File: config.mk
export PLATFORM = asap7
export DESIGN_NAME = wb_bootcopy16_flat
export DESIGN_NICKNAME = d
export VERILOG_FILES = /design/src/rtl/wb_bootcopy16_if.sv /design/src/rtl/wb_bootcopy16.sv /design/src/flat_wrapper.sv
export SDC_FILE = /design/constraint.sdc
export NUM_CORES = 1
export LEC_CHECK = 0
export ABC_CLOCK_PERIOD_IN_PS = 235
export BUFFER_PORTS_ARGS = -buffer_cell BUFx2_ASAP7_75t_R
export CAP_MARGIN = 0
export CORE_UTILIZATION = 40
export CORNER = BC
export CTS_CLUSTER_SIZE = 25
export DETAILED_ROUTE_END_ITERATION = 8
export GPL_TIMING_DRIVEN = 1
export MAX_ROUTING_LAYER = M5
export SLEW_MARGIN = 10
export SYNTH_ARGS = -nofsm -noshare
export SYNTH_HDL_FRONTEND = slang
export SYNTH_SLANG_ARGS = --single-unit
File: constraint.sdc
# times in ps, capacitances in fF
create_clock -name clk_i -period 235 [get_ports clk_i]
set_input_delay 11.75 -clock clk_i [delete_from_list [all_inputs] [get_ports clk_i]]
set_output_delay 11.75 -clock clk_i [all_outputs]
set_load 2 [all_outputs]
File: src/rtl/wb_bootcopy16_if.sv
// Wishbone bus bundle between the boot-copy initiator and its responder.
// Signal names keep the Wishbone initiator's view (_o leaves the initiator).
interface wb_bootcopy16_if;
  logic [15:0] wb_dat_i;
  logic [15:0] wb_dat_o;
  logic [31:0] wb_adr_o;
  logic        wb_we_o;
  logic        wb_tga_o;
  logic        wb_stb_o;
  logic        wb_cyc_o;
  logic [1:0]  wb_sel_o;
  logic        wb_ack_i;

  modport master (
    input  wb_dat_i, wb_ack_i,
    output wb_dat_o, wb_adr_o, wb_we_o, wb_tga_o, wb_stb_o, wb_cyc_o, wb_sel_o
  );

  modport slave (
    output wb_dat_i, wb_ack_i,
    input  wb_dat_o, wb_adr_o, wb_we_o, wb_tga_o, wb_stb_o, wb_cyc_o, wb_sel_o
  );
endinterface

File: src/rtl/wb_bootcopy16.sv
// Boot image copier: reads halfwords from a 16-bit Wishbone ROM and writes
// them to RAM, one read followed by one write per halfword. Every bus output
// and status flag is a register; the comb block only computes next values.
module wb_bootcopy16 #(
  parameter logic [31:0] SRC_BASE   = 32'h0000_0000,
  parameter logic [31:0] DST_BASE   = 32'h0000_0000,
  parameter int          LENGTH     = 8192,
  parameter int          TIMEOUT    = 255,
  parameter bit          AUTO_START = 1'b1,
  parameter logic        TGA        = 1'b0
) (
  input  logic              clk_i,
  input  logic              rst_i,
  input  logic              start_i,
  wb_bootcopy16_if.master   wb,
  output logic              busy_o,
  output logic              done_o,
  output logic              err_o
);

  localparam int          TW  = $clog2(TIMEOUT + 1);
  localparam logic [TW-1:0] TMO = TW'(TIMEOUT);
  localparam logic [15:0] LEN = 16'(LENGTH);

  typedef enum logic [2:0] {
    S_IDLE,
    S_READ,
    S_WRITE,
    S_DONE,
    S_ERR
  } state_t;

  state_t        state_q, state_d;
  logic [15:0]   offset_q, offset_d;
  logic [TW-1:0] timer_q, timer_d;
  logic [31:0]   adr_q, adr_d;
  logic [15:0]   dat_q, dat_d;
  logic          we_q, we_d;
  logic          cyc_q, cyc_d;
  logic          stb_q, stb_d;
  logic [1:0]    sel_q, sel_d;
  logic          busy_q, busy_d;
  logic          done_q, done_d;
  logic          err_q, err_d;
  // One-shot auto-start request: armed by reset, consumed by the first cycle.
  logic          auto_q, auto_d;

  logic          go;
  logic [15:0]   offset_nx;
  logic [TW-1:0] timer_inc;

  // Register every piece of state; reset returns to a quiet bus in IDLE.
  always_ff @(posedge clk_i) begin
    if (rst_i) begin
      state_q  <= S_IDLE;
      offset_q <= '0;
      timer_q  <= '0;
      adr_q    <= '0;
      dat_q    <= '0;
      we_q     <= 1'b0;
      cyc_q    <= 1'b0;
      stb_q    <= 1'b0;
      sel_q    <= 2'b00;
      busy_q   <= 1'b0;
      done_q   <= 1'b0;
      err_q    <= 1'b0;
      auto_q   <= AUTO_START;
    end else begin
      state_q  <= state_d;
      offset_q <= offset_d;
      timer_q  <= timer_d;
      adr_q    <= adr_d;
      dat_q    <= dat_d;
      we_q     <= we_d;
      cyc_q    <= cyc_d;
      stb_q    <= stb_d;
      sel_q    <= sel_d;
      busy_q   <= busy_d;
      done_q   <= done_d;
      err_q    <= err_d;
      auto_q   <= auto_d;
    end
  end

  // Next-state and next-output computation for the copy sequencer.
  always_comb begin
    state_d   = state_q;
    offset_d  = offset_q;
    timer_d   = timer_q;
    adr_d     = adr_q;
    dat_d     = dat_q;
    we_d      = we_q;
    cyc_d     = cyc_q;
    stb_d     = stb_q;
    sel_d     = sel_q;
    busy_d    = busy_q;
    done_d    = done_q;
    err_d     = err_q;
    auto_d    = 1'b0;
    go        = 1'b0;
    offset_nx = offset_q + 16'd2;
    timer_inc = timer_q + TW'(1);

    case (state_q)
      S_IDLE: go = start_i | auto_q;

      S_DONE, S_ERR: go = start_i;

      S_READ: begin
        if (wb.wb_ack_i) begin
          // Hold the fetched halfword on dat_o; it is the write data next.
          dat_d   = wb.wb_dat_i;
          state_d = S_WRITE;
          we_d    = 1'b1;
          adr_d   = DST_BASE + {16'h0000, offset_q};
          timer_d = '0;
        end else if (timer_inc == TMO) begin
          state_d = S_ERR;
          timer_d = timer_inc;
          cyc_d   = 1'b0;
          stb_d   = 1'b0;
          we_d    = 1'b0;
          sel_d   = 2'b00;
          busy_d  = 1'b0;
          err_d   = 1'b1;
        end else begin
          timer_d = timer_inc;
        end
      end

      S_WRITE: begin
        if (wb.wb_ack_i) begin
          offset_d = offset_nx;
          timer_d  = '0;
          if (offset_nx == LEN) begin
            state_d = S_DONE;
            cyc_d   = 1'b0;
            stb_d   = 1'b0;
            we_d    = 1'b0;
            sel_d   = 2'b00;
            busy_d  = 1'b0;
            done_d  = 1'b1;
          end else begin
            // Keep cyc/stb up so a zero-wait responder sees one beat per clock.
            state_d = S_READ;
            we_d    = 1'b0;
            adr_d   = SRC_BASE + {16'h0000, offset_nx};
          end
        end else if (timer_inc == TMO) begin
          state_d = S_ERR;
          timer_d = timer_inc;
          cyc_d   = 1'b0;
          stb_d   = 1'b0;
          we_d    = 1'b0;
          sel_d   = 2'b00;
          busy_d  = 1'b0;
          err_d   = 1'b1;
        end else begin
          timer_d = timer_inc;
        end
      end

      default: state_d = S_IDLE;
    endcase

    // Common entry into a fresh copy from IDLE, DONE or ERR.
    if (go) begin
      offset_d = '0;
      timer_d  = '0;
      done_d   = 1'b0;
      err_d    = 1'b0;
      if (LEN == 16'd0) begin
        // Nothing to move: report completion without touching the bus.
        state_d = S_DONE;
        busy_d  = 1'b0;
        done_d  = 1'b1;
      end else begin
        state_d = S_READ;
        busy_d  = 1'b1;
        cyc_d   = 1'b1;
        stb_d   = 1'b1;
        we_d    = 1'b0;
        sel_d   = 2'b11;
        adr_d   = SRC_BASE;
      end
    end
  end

  assign wb.wb_dat_o = dat_q;
  assign wb.wb_adr_o = adr_q;
  assign wb.wb_we_o  = we_q;
  assign wb.wb_tga_o = TGA;
  assign wb.wb_stb_o = stb_q;
  assign wb.wb_cyc_o = cyc_q;
  assign wb.wb_sel_o = sel_q;
  assign busy_o      = busy_q;
  assign done_o      = done_q;
  assign err_o       = err_q;

endmodule
File: src/flat_wrapper.sv
// flat-port wrapper written by rule: the top's interface ports become plain ports
module wb_bootcopy16_flat 
#(
  parameter logic [31:0] SRC_BASE   = 32'h0000_0000,
  parameter logic [31:0] DST_BASE   = 32'h0000_0000,
  parameter int          LENGTH     = 8192,
  parameter int          TIMEOUT    = 255,
  parameter bit          AUTO_START = 1'b1,
  parameter logic        TGA        = 1'b0
)
  (clk_i, rst_i, start_i, busy_o, done_o, err_o, wb_wb_dat_i, wb_wb_ack_i, wb_wb_dat_o, wb_wb_adr_o, wb_wb_we_o, wb_wb_tga_o, wb_wb_stb_o, wb_wb_cyc_o, wb_wb_sel_o);
  wb_bootcopy16_if wb_i ();
  input  logic clk_i;
  input  logic rst_i;
  input  logic start_i;
  output logic busy_o;
  output logic done_o;
  output logic err_o;
  input wire logic [$bits(wb_i.wb_dat_i)-1:0] wb_wb_dat_i;
  input wire logic [$bits(wb_i.wb_ack_i)-1:0] wb_wb_ack_i;
  output wire logic [$bits(wb_i.wb_dat_o)-1:0] wb_wb_dat_o;
  output wire logic [$bits(wb_i.wb_adr_o)-1:0] wb_wb_adr_o;
  output wire logic [$bits(wb_i.wb_we_o)-1:0] wb_wb_we_o;
  output wire logic [$bits(wb_i.wb_tga_o)-1:0] wb_wb_tga_o;
  output wire logic [$bits(wb_i.wb_stb_o)-1:0] wb_wb_stb_o;
  output wire logic [$bits(wb_i.wb_cyc_o)-1:0] wb_wb_cyc_o;
  output wire logic [$bits(wb_i.wb_sel_o)-1:0] wb_wb_sel_o;
  assign wb_i.wb_dat_i = wb_wb_dat_i;
  assign wb_i.wb_ack_i = wb_wb_ack_i;
  assign wb_wb_dat_o = wb_i.wb_dat_o;
  assign wb_wb_adr_o = wb_i.wb_adr_o;
  assign wb_wb_we_o = wb_i.wb_we_o;
  assign wb_wb_tga_o = wb_i.wb_tga_o;
  assign wb_wb_stb_o = wb_i.wb_stb_o;
  assign wb_wb_cyc_o = wb_i.wb_cyc_o;
  assign wb_wb_sel_o = wb_i.wb_sel_o;
  wb_bootcopy16 #(.SRC_BASE(SRC_BASE), .DST_BASE(DST_BASE), .LENGTH(LENGTH), .TIMEOUT(TIMEOUT), .AUTO_START(AUTO_START), .TGA(TGA)) u_core (.clk_i(clk_i), .rst_i(rst_i), .start_i(start_i), .wb(wb_i), .busy_o(busy_o), .done_o(done_o), .err_o(err_o));
endmodule
; ---- Yosys cells after proc, flatten, opt, wreduce, memory -nomap -nowiden
; Cells that the tools add are included.
; W data, S select, Z words.
[word_totals]
ff_bits = 84
latchBits = 0
ram_bits = 0
rom_bits = 0
output_inout_bits = 57
word_cells = 82
memories = 0
[classes]
addsub = 2
multipliers = 0
n_div = 0
order_cmp = 0
n_eq_ne = 12
shift = 0
muxes = 39
bitwise_logic = 2
n_reduce_logical = 13
[op_table]
columns = operator, n
row1 = $mux W32, 3
row2 = $pmux W32 S2, 1
row3 = $mux W1, 18
row4 = $add A16 B2 Y16 const B, 1
row5 = $eq A16 B14 Y1 const B, 1
row6 = $mux W2, 6
row7 = $pmux W1 S2, 5
row8 = $mux W3, 3
row9 = $pmux W3 S3, 1
row10 = $reduce_and A3 Y1, 3
row11 = $add A8 B1 Y8 const B, 1
row12 = $eq A8 B8 Y1 const B, 1
row13 = $mux W8, 1
row14 = $eq A3 B2 Y1 const B, 2
row15 = $ne A2 B2 Y1 const B, 3
row16 = $reduce_or A2 Y1, 3
row17 = $ne A4 B2 Y1 const B, 1
row18 = $pmux W2 S2, 1
row19 = $reduce_and A2 Y1, 2
row20 = $reduce_and A4 Y1, 1
row21 = $eq A3 B1 Y1 const B, 1
row22 = $eq A3 B3 Y1 const B, 1
row23 = $logic_not A3 Y1, 1
row24 = $ne A3 B2 Y1 const B, 1
row25 = other kinds (6), 6

; ---- Depth between registers and ports, before layout
; Gate-level depths: netlist of run 1.
[logic_depth]
ltp_word = 6
mapped_depth = 10

; ---- Worst setup path before layout of run 1
; No wires, ideal clock.
[synth_timing]
kind = reg-to-reg
start = register u_core.offset_q[4]
end = register u_core.adr_q[12], in the netlist u_core.wb.wb_adr_o[12]
setup_ps = 6.9
t_arrival_ps = 241.6
path_slack_ps = -13.5
stages_incl_launch_ff = 10
period_less_slack_ps = 248.5
path_cell_list = DFFHQNx1 > OR5x1 > BUFx3 > OR3x1 > BUFx3 > XOR2x2 > AOI22x1 > BUFx3 > OA211x2 > OA21x2
[synth_between]
elab_chain_len = 4
elab_cells_between_ends = 7
classes_between = add/sub: 1 / eq/ne: 2 / mux: 3 / reduce/logical: 1
[synth_lines]
columns = element, line_no
row1 = "start, declared", wb_bootcopy16.sv:34  ; logic [15:0] offset_q, offset_d;
row2 = "start signal, assigned", wb_bootcopy16.sv:70  ; offset_q <= offset_d;
row3 = $add A16 B2 Y16 (*), wb_bootcopy16.sv:101  ; offset_nx = offset_q + 16'd2;
row4 = $eq A16 B14 Y1 / $mux W32 (equally long branches), wb_bootcopy16.sv:135  ; if (offset_nx == LEN) begin
row5 = $ne A2 B2 Y1 (no source line) / $mux W32 (equally long branches), --
row6 = $reduce_and A4 Y1 (no source line) / $pmux W32 S2 (equally long branches), --
row7 = "end signal, assigned", wb_bootcopy16.sv:72  ; adr_q <= adr_d;
row8 = "end, declared", wb_bootcopy16.sv:36  ; logic [31:0] adr_q, adr_d;
; Every way passes the cells marked *; elsewhere a longest branch is shown, timed or not. The select of a mux whose other input is x is not followed.
; A chain may end at the register's enable or synchronous reset.

; ---- Worst setup path in the final report of run 1
[layout_timing]
start = register u_core.offset_q[3]
end = register u_core.adr_q[9], in the netlist u_core.wb.wb_adr_o[9]
; The elaborated chain is that of the path after synthesis.

==> flow_summary.yaml, run 1 <==
route:
  drt_pass1_iterations: 3
  wirelength_um: 877
  first_iter_violations: 54
  vias_per_cell: 5.89
  num_vias: 3469
  ant_nets: 0
  post-route-drc-count: 0
  wl_per_cell_um: 1.49
grt:
  grt_max_degree: 35
  grt_pass1_vias: 3336
  grt-ovfl-total: 0
  grtUsageTotal_pct: 8.47
  grt_pass1_wl_um: 1430
power:
  p_seq_share_pct: 46.0
  p_per_area_mw_per_mm2: 16300
  power_leakage_uw: 0.0394
  totalPowerFinal_uw: 991
  ir_drop_uv: 9440
  p_int_uw: 739
  switching_share_pct: 25.4
  clockPowerShare_pct: 40.7
  comb_power_share_pct: 13.3
  p_sw_uw: 251
logic_synthesis:
  netlist_area_um2: 49.2
  synth.distinct_cells: 30
  yosysTopAreaCellShare_pct: 39.1
  synth_commonest_cells: "DFFHQNx1, INVx1, BUFx2"
  synth.avg_cell_area_um2: 0.124
  yosys_most_used_dff: "DFFHQNx1"
  postSynthRegisterBits: 66
  syn-instance-count: 397
  synth_area_leaders: "DFFHQNx1, XOR2x2, BUFx2, OA21x2, OA211x2"
  ys_seq_area_share_pct: 39.1
  synth.most_common_cell: "DFFHQNx1"
  yosys_warnings: 1
  synth_top_area_cell: "DFFHQNx1"
  ys_async_sr_fraction_pct: 0
die:
  rows: 40
  core_um2: 119
  start_util_pct: 41.3
  die-height_um: 13.1
  ios: 77
  die_area_um2: 171
  dieWidth_um: 13.1
sta:
  worst_pin_slew_ps: 86.2
  rsz0062_at_grt: "false"
  fin_skew_ps: 3.44
  postLayoutSetupSlackWorst_ps: 8.37
  period_share_pct: 96.4
  hold_viol: 0
  holdWs_ps: 1.86
  final.setup.tns_ps: 0
  maxSlewViolCount: 0
  fmaxAchievable_ghz: 4.41
  period_minus_slack_ps: 227
  final-setup-viol-count: 0
  max-slew-margin-rel_pct: 73.1
placement:
  dp_slack_ps: 4.77
  port_buffers: 58
  gp_congestion: 0.586
  dp_hpwl_um: 637
clocking:
  cts_buffer_depth: 2
  cts-resized-gates: 0
  cts_buffers: 9
  post-cts-setup-buffers: 0
  cts_sinks: 66
  cts.htree.levels: 3
  cts_root_buf: "BUFx4"
  clock_latency_ps: 48
  cts_tree: "done"
  cts.clk_slew.worst_paths_ps: 18
setup_path:
  path_class: "reg -> reg"
  critPathCaptureType: "flop"
  arrival_ps: 266
  critPathLaunchType: "flop"
  cp_max_fo: 19
  worstPathRequired_ps: 274
finish:
  area_growth_pct: 23.6
  antenna_cells: 0
  drive_gt1_share_pct: 47.2
  layout.nets: 524
  fill_cells: 648
flow_run:
  maxCapViolations: 0
min_path:
  hp-class: "in -> reg"
outcome:
  outcome: "complete, no violations"
==> area by class of cell <==
| type | count | area (um^2) | area share [%] |
|---|---|---|---|
| clock buffers | 13 | 2.03 | 3.33 |
| repair buffers | 125 | 9.75 | 16.0 |
| well taps | 80 | 2.33 | 3.84 |
| flip-flops and latches | 66 | 19.3 | 31.7 |
| multi-input cells | 229 | 24.0 | 39.4 |
| tie cells | 18 | 0.787 | 1.29 |
| inverters | 55 | 2.41 | 3.96 |
| clock inverters | 3 | 0.277 | 0.456 |
==> path summary, 6_finish.rpt <==
path              slack (ps)                    end          startpoint  cells after the start
setup / recovery           8  u_core.wb.wb_adr_o[9]  u_core.offset_q[3]                      8
hold / removal             2          u_core.done_o         wb_wb_ack_i                      3
setup reg to reg           8  u_core.wb.wb_adr_o[9]  u_core.offset_q[3]                      8
hold reg to reg           35     u_core.wb.wb_stb_o  u_core.wb.wb_stb_o                      1
==> power groups by stage <==
| stage | clock network [uW] | logic, uW | registers, uW |
|---|---|---|---|
| 2_1_floorplan | 0 | 94.2 | 470 |
| 3_3_place_gp | 0 | 119 | 471 |
| 3_5_place_dp | 0 | 119 | 471 |
| 4_1_cts | 410 | 132 | 456 |
| 5_1_grt | 424 | 139 | 456 |
| 6_report | 404 | 131 | 456 |
==> state kept, by name (all words and copies together) (netlist names), 2 cells and up <==
signal              count
u_core.offset_q        15
u_core.state_q          3
u_core.timer_q          8
u_core.wb.wb_adr_o     15
u_core.wb.wb_dat_o     16
u_core.wb.wb_sel_o      2
==> worst max-delay path, cell delays in order, from the launching register on <==
cell and delay (ps):
DFFHQNx1 40, OR5x1 41, OR3x1 30, XOR2x2 29, AOI22x1 10, BUFx6f 20
BUFx6f 19, NOR2x1 8, OA21x2 16
==> cell usage in the layout, fill, tap and decap left out, drive strengths merged, types with 6 or more instances in the layout <==
cell type	synthesis	routed
XNOR2	6	6
OR4	8	8
TIELO	1	18
DFFHQN	66	66
OA211	21	21
NAND2	27	27
OAI21	15	15
INV	55	58
OR3	19	19
OA21	25	25
BUF	46	138
NOR2	24	24
XOR2	17	17
AND2	23	23
AND3	19	19
==> layer usage <==
metal	wire length, um	track usage, %
M7	0	-
M6	0	-
M5	51	3.03
M4	77	2.72
M3	391	11.8
M2	357	14.6
==> cell families after synthesis <==
group / Yosys count / synth area share, %
AOI/OAI and AO/OA: 74 / 17.1
other: 1 / 0.0889
buffers and inverters: 101 / 12.1
xor gates and xnor gates: 23 / 7.50
and+or+nand+nor: 132 / 24.1
DFF: 66 / 39.1
==> timing repair <==
item                                   4_1_cts  5_1_grt
hold buffers                                35        0
endpoints found under the hold margin       17        0
setup endpoints to repair                    0        1
==> per-stage QoR <==
step	instances	util, %	instance area [um^2]
floorplan	414	-	50.0
global placement	538	47.0	55.9
detailed placement	538	47.0	55.9
CTS	589	51.1	60.8
global route	589	51.1	60.8
finish	589	51.1	60.8
(Power assumes the default switching activity.)
==> run 2: changes to the inputs <==
Settings changed: ABC_CLOCK_PERIOD_IN_PS 235 to 290.
Clock period 235 ps to 290 ps, I/O delays scaled along.
==> flow_summary.yaml, run 2 (synthesis gave the netlist of run 1 again) <==
clocking:
  cts.clk_slew.worst_paths_ps: 16
  cts_buffer_depth: 2
  cts.htree.levels: 3
  cts_buffers: 9
  clock_latency_ps: 47
  cts_sinks: 66
  cts_root_buf: "BUFx4"
  post-cts-setup-buffers: 0
  cts_tree: "done"
grt:
  grt_pass1_vias: 3301
  use_m4_pct: 2.42
  grt_max_degree: 35
  grt_use_m3_pct: 12.3
  top_usage_layer: "M2"
  grt_pass1_wl_um: 1450
  use_m2_pct: 14.5
  grt-ovfl-total: 0
  grtUsageTotal_pct: 8.63
route:
  ant_nets: 0
  wl_m2_um: 369
  wl_per_cell_um: 1.56
  vias_per_cell: 5.97
  post-route-drc-count: 0
  wl_m4_um: 64
  m3_length_um: 394
  first_iter_violations: 82
  num_vias: 3396
  wirelength_um: 885
  drt_pass1_iterations: 4
die:
  die-height_um: 13.1
  ios: 77
  die_area_um2: 171
  rows: 40
  dieWidth_um: 13.1
  core_um2: 119
  start_util_pct: 41.3
power:
  power_leakage_uw: 0.0361
  switching_share_pct: 25.5
  clockPowerShare_pct: 37.6
  p_seq_share_pct: 48.9
  comb_power_share_pct: 13.5
  p_sw_uw: 193
  ir_drop_uv: 7260
  p_int_uw: 565
  p_per_area_mw_per_mm2: 12900
  totalPowerFinal_uw: 758
min_path:
  hp-class: "in -> reg"
sta:
  final.setup.tns_ps: 0
  maxSlewViolCount: 0
  max-slew-margin-rel_pct: 69.5
  fmaxAchievable_ghz: 3.77
  rsz0062_at_grt: "false"
  worst_pin_slew_ps: 97.7
  period_share_pct: 91.5
  holdWs_ps: 4.97
  fin_skew_ps: 2.65
  hold_viol: 0
  period_minus_slack_ps: 265
  final-setup-viol-count: 0
setup_path:
  slowest_delay_ps: 49
  critPathCaptureType: "flop"
  cp_cell_sequence: "OR4x2 -> OR3x1 -> XOR2x2 -> AOI22x1 -> BUFx6f -> OA211x2 -> OA21x2"
  critPathLaunchType: "flop"
  crit_path_top_delay_cell: "DFFHQNx1"
  cp_max_fo: 30
  arrival_ps: 309
  path_class: "reg -> reg"
  crit_family: "simple AND/OR/NAND/NOR gates"
  worstPathRequired_ps: 334
  crit_buf_inv: 1
placement:
  dp_hpwl_um: 630
  port_buffers: 58
  place_area_um2: 54.1
  gp_congestion: 0.560
flow_run:
  maxCapViolations: 0
finish:
  largest_reg_flops: 16
  area_growth_pct: 19.1
  layout.nets: 504
  layout_commonest_cell: "BUFx2"
  final_cell_mix: "BUFx2, DFFHQNx1, INVx1"
  final_cell_area_um2: 58.6
  drive_gt1_share_pct: 44.8
  antenna_cells: 0
outcome:
  outcome: "complete, no violations"
[run 2: worst register-to-register path: cells and delay by family (launching register included)]
kind | cells | stage delay, ps
buffers and inverters | 1 | 26
XOR/XNOR | 1 | 37
AND/OR/NAND/NOR | 2 | 87
AO/OA/AOI/OAI | 3 | 63
flip-flops | 1 | 49
[run 2: what timing repair did]
item,CTS,global route
endpoints found under the hold margin,17,0
resized for setup,0,0
hold buffers,35,0
[run 2: routing by layer]
metal  up-vias  share of wire [%]
M7           -                  0
M6           0                  0
M5           0                6.4
M4          58                7.2
M3         147                 45
M2        1763                 42
M1        1428                  -
[run 2: final timing paths]
kind                      start               endpoint  slack (ps)  depth (start not counted)
max          u_core.offset_q[9]  u_core.wb.wb_adr_o[5]          25                          7
min                 wb_wb_ack_i          u_core.done_o           5                          3
min reg2reg  u_core.wb.wb_stb_o     u_core.wb.wb_stb_o          35                          1
max reg2reg  u_core.offset_q[9]  u_core.wb.wb_adr_o[5]          25                          7
[run 2: final cells by class]
type / count / area [um^2]
Clock inverter: 3 / 0.219
Timing Repair Buffer: 105 / 7.89
Multi-Input combinational cell: 229 / 24.0
Tie cell: 18 / 0.787
Fill cell: 646 / 60.4
Clock buffer: 13 / 1.74
Inverter: 55 / 2.41
Tap cell: 80 / 2.33
Sequential cell: 66 / 19.2
[run 2: power by group through the flow]
stage               combinational (uW)  sequential [uW]  clock (uW)
finish                             102              371         285
global route                       108              371         300
CTS                                102              371         292
detailed placement                92.0              383           0
global placement                  91.8              383           0
floorplan                         76.4              381           0
[run 2: through the flow]
stage	utilization, %	worst slack (ps)	instances
global route	49.2	17.4	569
CTS	49.2	25.1	569
floorplan	-	41.5	414
finish	49.2	24.8	569
global placement	45.4	28.5	518
detailed placement	45.4	26.3	518
